### src/rtl/etc_pkg.sv
// etc_pkg: shared definitions for the etc request/response front-end.
//   OP_HALF / OP_DUAL : op codes with special handling (half result, two beats)
//   mat_in_t / mat_out_t : 4x4 operand and result matrix types
//   issue_st_t        : issue FSM state encoding
//   beats(op)         : number of result beats an op produces
package etc_pkg;

   localparam int ETC_W = 12;

   localparam logic [3:0] OP_HALF = 4'd2;
   localparam logic [3:0] OP_DUAL = 4'd3;

   typedef logic [3:0][3:0][ETC_W-1:0]   mat_in_t;
   typedef logic [3:0][3:0][2*ETC_W-1:0] mat_out_t;

   typedef enum logic [1:0] {
      ST_IDLE  = 2'd0,
      ST_ISSUE = 2'd1,
      ST_HOLD  = 2'd2
   } issue_st_t;

   function automatic logic [1:0] beats(input logic [3:0] op);
      return (op == OP_DUAL) ? 2'd2 : 2'd1;
   endfunction

endpackage

### src/rtl/etc_rsp_fifo.sv
// etc_rsp_fifo: first-word-fall-through FIFO for response beats.
//   clk, rst        : clock, synchronous active-high reset (pointers/count only)
//   push, push_data : write one entry
//   pop             : drop the head entry (ignored when empty)
//   head            : current head entry, meaningful while count != 0
//   count           : number of stored entries
module etc_rsp_fifo #(
   parameter  int WIDTH = 8,
   parameter  int DEPTH = 4,
   localparam int AW    = (DEPTH > 1) ? $clog2(DEPTH) : 1,
   localparam int CW    = $clog2(DEPTH + 1)
) (
   input  logic             clk,
   input  logic             rst,
   input  logic             push,
   input  logic [WIDTH-1:0] push_data,
   input  logic             pop,
   output logic [WIDTH-1:0] head,
   output logic [CW-1:0]    count
);

   logic [WIDTH-1:0] mem [DEPTH];
   logic [AW-1:0]    wr_ptr;
   logic [AW-1:0]    rd_ptr;
   logic             do_pop;

   function automatic logic [AW-1:0] ptr_inc(input logic [AW-1:0] p);
      return (p == AW'(DEPTH - 1)) ? '0 : p + AW'(1);
   endfunction

   assign do_pop = pop && (count != '0);
   assign head   = mem[rd_ptr];

   // storage carries data only, so it is never reset
   always_ff @(posedge clk) begin
      if (push) begin
         mem[wr_ptr] <= push_data;
      end
   end

   always_ff @(posedge clk) begin
      if (rst) begin
         wr_ptr <= '0;
         rd_ptr <= '0;
         count  <= '0;
      end else begin
         // the upstream credit scheme guarantees a free slot on every push
         assert (!(push && !do_pop && (count == CW'(DEPTH))))
            else $error("etc_rsp_fifo overflow");
         if (push) begin
            wr_ptr <= ptr_inc(wr_ptr);
         end
         if (do_pop) begin
            rd_ptr <= ptr_inc(rd_ptr);
         end
         case ({push, do_pop})
            2'b10:   count <= count + CW'(1);
            2'b01:   count <= count - CW'(1);
            default: count <= count;
         endcase
      end
   end

endmodule

### src/rtl/etc_ctrl.sv
// etc_ctrl: request/response front-end for the etc 4x4 matrix datapath.
//   clk, rst                 : clock, synchronous active-high reset
//   req_valid/req_ready      : request handshake; req_op, req_a, req_b payload
//   etc_op, etc_inA, etc_inB : registered drive into etc
//   etc_out                  : etc result, sampled LATENCY edges after launch
//   rsp_valid/rsp_ready      : response handshake (FWFT FIFO head)
//   rsp_op, rsp_last, rsp_data : head beat; zero while rsp_valid is low
module etc_ctrl
   import etc_pkg::*;
#(
   parameter int W       = ETC_W,
   parameter int LATENCY = 2,
   parameter int DEPTH   = 4
) (
   input  logic                     clk,
   input  logic                     rst,
   input  logic                     req_valid,
   output logic                     req_ready,
   input  logic [3:0]               req_op,
   input  logic [3:0][3:0][W-1:0]   req_a,
   input  logic [3:0][3:0][W-1:0]   req_b,
   output logic [3:0]               etc_op,
   output logic [3:0][3:0][W-1:0]   etc_inA,
   output logic [3:0][3:0][W-1:0]   etc_inB,
   input  logic [3:0][3:0][2*W-1:0] etc_out,
   output logic                     rsp_valid,
   input  logic                     rsp_ready,
   output logic [3:0]               rsp_op,
   output logic                     rsp_last,
   output logic [3:0][3:0][2*W-1:0] rsp_data
);

   localparam int CW = $clog2(DEPTH + 1);
   localparam int SW = CW + 2;
   localparam int FW = 5 + 32 * W;

   issue_st_t state;
   issue_st_t state_nxt;

   logic                     accept;
   logic [SW-1:0]            credit_need;
   logic [CW-1:0]            fifo_count;
   logic [CW-1:0]            inflight;

   logic                     issue_vld;
   logic                     issue_last;
   logic [3:0]               issue_op;

   logic [LATENCY-1:0]       vld_p;
   logic [LATENCY-1:0]       last_p;
   logic [LATENCY-1:0][3:0]  op_p;

   logic                     cap_push;
   logic [3:0][3:0][2*W-1:0] cap_data;

   logic [FW-1:0]            fifo_wdata;
   logic [FW-1:0]            fifo_head;
   logic [3:0]               head_op;
   logic                     head_last;
   logic [3:0][3:0][2*W-1:0] head_data;

   // A request is admitted only when every beat it will produce already has
   // a FIFO slot reserved; this is what lets the consumer stall freely.
   assign credit_need = SW'(fifo_count) + SW'(inflight) + SW'(beats(req_op));
   assign req_ready   = !rst && (state != ST_HOLD) && (credit_need <= SW'(DEPTH));
   assign accept      = req_valid && req_ready;

   // ST_HOLD marks the first cycle of an op-3 issue: the next edge re-launches
   // the same operands for the second beat, so no new request may be taken.
   // The cycle after that is an ordinary ISSUE cycle that can accept again,
   // giving one op 3 every two cycles.
   always_ff @(posedge clk) begin
      if (rst) begin
         state <= ST_IDLE;
      end else begin
         state <= state_nxt;
      end
   end

   always_comb begin
      state_nxt  = ST_IDLE;
      issue_vld  = 1'b0;
      issue_last = 1'b1;
      issue_op   = etc_op;
      if (state == ST_HOLD) begin
         state_nxt = ST_ISSUE;
         issue_vld = 1'b1;
      end else if (accept) begin
         state_nxt  = (req_op == OP_DUAL) ? ST_HOLD : ST_ISSUE;
         issue_vld  = 1'b1;
         issue_last = (req_op != OP_DUAL);
         issue_op   = req_op;
      end
   end

   // ---- stage p0: launch onto etc ----
   always_ff @(posedge clk) begin
      if (rst) begin
         etc_op  <= '0;
         etc_inA <= '0;
         etc_inB <= '0;
      end else if (accept) begin
         etc_op  <= req_op;
         etc_inA <= req_a;
         etc_inB <= req_b;
      end else if (state != ST_HOLD) begin
         etc_op  <= '0;
         etc_inA <= '0;
         etc_inB <= '0;
      end
   end

   // ---- stages p0..p(LATENCY-1): beat tracking alongside etc ----
   always_ff @(posedge clk) begin
      if (rst) begin
         vld_p <= '0;
      end else begin
         vld_p[0] <= issue_vld;
         for (int i = 1; i < LATENCY; i++) begin
            vld_p[i] <= vld_p[i-1];
         end
      end
   end

   always_ff @(posedge clk) begin
      op_p[0]   <= issue_op;
      last_p[0] <= issue_last;
      for (int i = 1; i < LATENCY; i++) begin
         op_p[i]   <= op_p[i-1];
         last_p[i] <= last_p[i-1];
      end
   end

   always_ff @(posedge clk) begin
      if (rst) begin
         inflight <= '0;
      end else begin
         inflight <= inflight
                   + (accept   ? CW'(beats(req_op)) : CW'(0))
                   - (cap_push ? CW'(1)             : CW'(0));
      end
   end

   // ---- capture: etc result into the response FIFO ----
   assign cap_push = vld_p[LATENCY-1];

   always_comb begin
      cap_data = etc_out;
      if (op_p[LATENCY-1] == OP_HALF) begin
         cap_data[2] = '0;
         cap_data[3] = '0;
      end
   end

   assign fifo_wdata = {op_p[LATENCY-1], last_p[LATENCY-1], cap_data};

   etc_rsp_fifo #(
      .WIDTH (FW),
      .DEPTH (DEPTH)
   ) u_fifo (
      .clk       (clk),
      .rst       (rst),
      .push      (cap_push),
      .push_data (fifo_wdata),
      .pop       (rsp_valid && rsp_ready),
      .head      (fifo_head),
      .count     (fifo_count)
   );

   assign head_op   = fifo_head[FW-1 -: 4];
   assign head_last = fifo_head[FW-5];
   assign head_data = fifo_head[FW-6:0];

   // Unreset storage may hold stale beats, so the head is masked when empty.
   assign rsp_valid = (fifo_count != '0);
   assign rsp_op    = rsp_valid ? head_op   : 4'd0;
   assign rsp_last  = rsp_valid ? head_last : 1'b0;
   assign rsp_data  = rsp_valid ? head_data : '0;

endmodule

### config.mk
export PLATFORM = ihp-sg13g2
export DESIGN_NAME = etc_ctrl
export DESIGN_NICKNAME = d
export VERILOG_FILES = /design/src/rtl/etc_pkg.sv /design/src/rtl/etc_rsp_fifo.sv /design/src/rtl/etc_ctrl.sv
export SDC_FILE = /design/constraint.sdc
export NUM_CORES = 2
export LEC_CHECK = 0
export BUFFER_PORTS_ARGS = -buffer_cell sg13g2_buf_2
export CAP_MARGIN = 10
export CELL_PAD_IN_SITES_DETAIL_PLACEMENT = 2
export CELL_PAD_IN_SITES_GLOBAL_PLACEMENT = 2
export CORE_MARGIN = 20
export CORE_UTILIZATION = 44
export DETAILED_ROUTE_END_ITERATION = 10
export HOLD_SLACK_MARGIN = 0.12
export PLACE_DENSITY_LB_ADDON = 0.25
export SETUP_SLACK_MARGIN = 0.02
export SYNTH_ARGS = -nofsm -noshare
export SYNTH_HDL_FRONTEND = slang
export SYNTH_SLANG_ARGS = --single-unit
### constraint.sdc
create_clock -name clk -period 2.2 [get_ports clk]
set_input_delay 0.55 -clock clk [delete_from_list [all_inputs] [get_ports clk]]
set_output_delay 0.55 -clock clk [all_outputs]
set_load 0.01 [all_outputs]
Word level (Yosys, flattened, before mapping)
Memory sizes are Yosys's and may differ from the RTL's. A register that Yosys moved wholly into a read port is not among the register bits.
Index checks and enable logic that the tools add are counted.
{"block": "word_totals", "reg_bits": 412, "ram_bits": 1556, "inputBits": 776, "output_inout_bits": 779, "wordCells": 100, "n_memories": 1}
{"name": "u_fifo.mem", "depth": 4, "word_bits": 389, "read_ports": 1, "rd_ports_with_merged_regs": 1, "write_ports": 1, "line": "etc_rsp_fifo.sv:22", "text": "logic [WIDTH-1:0] mem [DEPTH];"}
{"block": "op_classes", "n_addsub": 8, "order_cmp": 1, "n_eq_ne": 9, "muxes": 25, "bitwise_logic": 1, "n_reduce_logical": 11}
{"op": "$mux W192", "n": 4}
{"op": "$mux W384", "n": 1}
{"op": "$mux W4", "n": 5}
{"op": "$mux W2", "n": 6}
{"op": "$eq A2 B2 Y1 const B", "n": 4}
{"op": "$eq A4 B2 Y1 const B", "n": 2}
{"op": "$mux W1", "n": 8}
{"op": "$pmux W3 S2", "n": 1}
{"op": "$add A4 B2 Y5", "n": 1}
{"op": "$le A5 B3 Y1 const B", "n": 1}
{"op": "$logic_and A1 B1 Y1", "n": 5}
{"op": "$add A2 B1 Y2 const B", "n": 2}
{"op": "$add A3 B3 Y4", "n": 1}
{"op": "$ne A4 B2 Y1 const B", "n": 1}
{"op": "$reduce_bool A2 Y1", "n": 2}
{"op": "$add A3 B1 Y3 const B", "n": 1}
{"op": "$add A3 B2 Y3", "n": 1}
{"op": "$reduce_bool A3 Y1", "n": 1}
{"op": "$reduce_or A3 Y1", "n": 1}
{"op": "$sub A3 B1 Y3", "n": 1}
{"op": "$sub A3 B1 Y3 const B", "n": 1}
{"op": "$eq A2 B1 Y1 const B", "n": 1}
{"op": "$ne A2 B2 Y1 const B", "n": 1}
{"op": "$reduce_or A2 Y1", "n": 1}
{"op": "2 further kinds", "n": 2}

Depth between registers and ports, before layout
{"block": "logic_depth", "ltp_word": 9, "ltp_mapped": 10, "mapped_depth_nobuf": 6}

Hierarchy
From an unflattened synthesis, not the netlist that was laid out.
{"block": "unflattened", "hier_cells": 5840, "area_unflattened_um2": 162671.7}
{"mod": "etc_rsp_fifo", "n_inst": 1, "cells_per_inst": 3829, "area_per_inst_um2": 125567.4, "seq_area_each_um2": 76667.5}
{"mod": "etc_ctrl", "n_inst": 1, "cells_per_inst": 2011, "area_per_inst_um2": 37104.3, "seq_area_each_um2": 19840.5}

Worst setup path after synthesis
OpenSTA, ideal clock, no wires.
{"block": "synth_timing", "path_type": "input-to-reg", "start": "input rst", "end": "register inflight[1]", "setup_ps": 122, "arrival_ps": 1468, "required_ps": 2078, "setup_slack_ps": 610, "cell_stages": 9, "n_path_buf": 3, "path_cell_list": "buf_4 > nor3_2 > nand4_1 > a21oi_2 > buf_8 > buf_16 > mux2_1 > xnor2_1 > nor2_1"}
{"block": "synth_via", "elab_chain_cells": 7}
{"element": "start: declaration", "line": "etc_ctrl.sv:16", "text": "input logic rst,"}
{"element": "$logic_not A1 Y1", "line": "etc_ctrl.sv:65", "text": "assign req_ready = !rst && (state != ST_HOLD) && (credit_need <= SW'(DEPTH));"}
{"element": "$logic_and A1 B1 Y1 (2 in series)", "line": "etc_ctrl.sv:65"}
{"element": "$logic_and A1 B1 Y1", "line": "etc_ctrl.sv:66", "text": "assign accept = req_valid && req_ready;"}
{"element": "$mux W2", "line": "etc_ctrl.sv:139", "text": "+ (accept ? CW'(beats(req_op)) : CW'(0))"}
{"element": "$add A3 B2 Y3", "line": "etc_ctrl.sv:139"}
{"element": "$sub A3 B1 Y3", "line": "etc_ctrl.sv:140", "text": "- (cap_push ? CW'(1) : CW'(0));"}
{"element": "end signal: assignment", "line": "etc_ctrl.sv:138", "text": "inflight <= inflight"}
{"element": "end: declaration", "line": "etc_ctrl.sv:43", "text": "logic [CW-1:0] inflight;"}
Several ways; a longest one is shown, not always the timed one.
A chain may end at the register's enable or synchronous reset.

==> reports/qor.yml <==
critical_path:
  endpoint_kind: "primary output"
  required_ns: 1.65
  cp-start-kind: "flip-flop"
  critical_path_class: "reg2out"
  cp.arrival_ns: 1.63
  crit_fanout: 8
power_and_ir_drop:
  p_per_area_mw_per_mm2: 465
  ir_drop_mv: 31.1
  p_leak_uw: 10.6
  power.total_uw: 98800
clocking:
  cts-buffers-inserted: 328
  insertion_delay_ns: 0.48
  cts.sinks: 1970
  cts_tree: "done"
  clockBufferDepth: 4
  path_clk_slew_ns: 0.03
  cts_root_buffer: "buf_16"
  htree_levels: 6
timing:
  tightest_slew_ns: 0.711
  finalClockSkew_ns: 0.0188
  hold_viol: 0
  drv_fanout: 1
  post-route-period-util: 0.993
  fin_crit_ns: 2.18
  rsz0062_at_grt: "yes"
  drv_slew: 0
  setup_violations: 0
  slew_headroom: 0.716
  fmax_mhz: 458
final_layout:
  mostFrequentLayoutCell: "tiehi"
  nNetsFinal: 11900
  area_growth_pct: 35.7
  stdcell_area_mm2: 0.213
  final_cell_mix: "tiehi (1,970), dfrbpq_1 (1,966), buf_2 (1,631)"
  final_layout_size_suffix_gt1_frac: 0.236
die:
  num_rows: 157
  die_w_um: 637
  io_pins: 1555
  die_h_um: 637
  die_area_mm2: 0.405
  core-area_mm2: 0.354
  n_tap_cell: 0
  start_util: 0.443
logic_synthesis:
  synth_seq_cells: 1970
  synth_cell_types: 35
  ys_seq_area_frac: 0.616
  synthesis.area_mm2: 0.157
  yosys_warnings: 1
  synth_ff_type: "dfrbpq_1"
  synthCells: 6712
  postSynthAreaPerCell_um2: 23.3
drt:
  dr_wl_metal3_um: 215000
  ant_nets: 0
  drcViolationCount: 0
  routed_wl_um: 587000
  drt_first_pass_iters: 5
  wirelength_metal2_um: 309000
  wire_per_inst_um: 52.6
  metal4_length_um: 60800
  dr_total_vias: 74600
  drt_iter0_markers: 6897
  viasPerCell: 6.69
global_routing:
  grt_remaining_overflow: 0
  grt_pass1_vias: 74500
  globalRouteTotalUtil: 0.160
  grt_max_degree: 17
  antenna_found_initial: 65
  grt_pass1_wl_um: 719000
outcome:
  status: "finished with violations"
  violations: "fanout limit"
placement:
  place.gp.congestion: 0.741
  io_buffers: 1554
  dpl.hpwl_um: 385000
  dpl_cell_area_mm2: 0.188
worst_hold_path:
  hold_path.class: "reg2reg"
flow_run:
  max_cap_violations: 0
flip-flops by register name (all words and copies together) (netlist names), named ones only:
name / count
u_fifo.mem: 1556
etc_inA: 192
etc_inB: 192
etc_op: 4
fifo_wdata: 4
op_p: 4
inflight: 3
u_fifo.count: 3
last_p: 2
state: 2
u_fifo.rd_ptr: 2
u_fifo.wr_ptr: 2
vld_p: 2
cells in the mapped netlist (2+ instances only):
library cell     n  area share
a21oi_1          9     0.00052
a22oi_1        388       0.027
and3_1           2     0.00016
buf_1          240       0.011
buf_16           2     0.00058
buf_2          284       0.016
buf_4           17      0.0016
buf_8           42      0.0063
dfrbpq_1      1970        0.62
inv_1            5     0.00017
mux2_1         790       0.092
mux4_1         389       0.095
nand2_1        970       0.045
nand2b_1         2     0.00012
nand3_1          6     0.00035
nor2_1         403       0.019
nor2b_1        396       0.023
nor3_2           3     0.00031
o21ai_1        772       0.045
xnor2_1          6     0.00056
xor2_1           2     0.00019
metal layers:
layer | up-vias | global-route usage | share of wire
Metal1 | 32700 | - | -
Metal2 | 38200 | 0.403 | 0.53
Metal3 | 3584 | 0.220 | 0.37
Metal4 | 214 | 0.0354 | 0.10
Metal5 | - | 0.000785 | 0.0047
metrics by stage:
stage | setup slack [ns] | util | hold WS [ns] | instances | TNS [ns]
6_report | 0.0156 | 0.601 | 0.201 | 11200 | 0
2_1_floorplan | 0.610 | - | 0.184 | 8681 | 0
5_1_grt | -0.198 | 0.601 | 0.109 | 11200 | -32.82
3_5_place_dp | 0.103 | 0.532 | 0.186 | 10600 | 0
4_1_cts | -0.116 | 0.588 | 0.120 | 11000 | -17.00
3_3_place_gp | 0.264 | 0.532 | 0.189 | 10600 | 0
layout make-up:
class | count | area (µm²)
antenna | 54 | 294
clock buffer | 338 | 15300
fill | 18800 | 141000
inverter | 5 | 27.2
multi-input combinational | 4151 | 55400
sequential | 1970 | 96500
tie | 1970 | 14300
timing repair buffer | 2675 | 30700
logic make-up (layout without fill, tap and decap cells):
logic type | Yosys count | after routing | synth area share
compound gates | 1172 | 1172 | 0.0724
simple gates | 1792 | 1792 | 0.0882
buf+inv | 590 | 3018 | 0.0362
mux | 1179 | 1179 | 0.186
xor+xnor | 8 | 8 | 0.000741
flops | 1970 | 1970 | 0.616
other cells | 1 | 2024 | 0.0000463
worst max-delay path, cell delays in order (launching register included):
cell and delay [ns]:
dfrbpq_2 0.22, buf_16 0.10, buf_2 0.09, buf_8 0.08, buf_16 0.07, mux4_1 0.32
nor2b_2 0.19, buf_2 0.11
final timing paths:
| path | from | slack (ns) | end | cells after the start |
|---|---|---|---|---|
| setup / recovery | flip-flop | 0.02 | rsp_data[96] | 7 |
| hold / removal | last_p[0]$_SDFF_PP1_ | 0.20 | last_p[1]$_DFF_P_ | 0 |
| setup reg to reg | u_fifo.count[1]$_SDFFE_PP0P_ | 0.11 | etc_inB[191]$_SDFFE_PP0P_ | 10 |
| hold reg to reg | last_p[0]$_SDFF_PP1_ | 0.20 | last_p[1]$_DFF_P_ | 0 |
what timing repair did:
item | CTS | global route
setup endpoints to repair | 390 | 391
setup buffers | 26 | 70
resized for setup | 470 | 460
hold buffers | 81 | 2
gates cloned | 0 | 0
hold endpoints to repair | 81 | 2
power by group:
group	switching [µW]	internal, µW	total [µW]
Clock	12600	22400	35000
Combinational	4890	5850	10700
Sequential	1610	51400	53000
Total	19100	79600	98800
No activity file was read; power rests on OpenSTA's default activity.
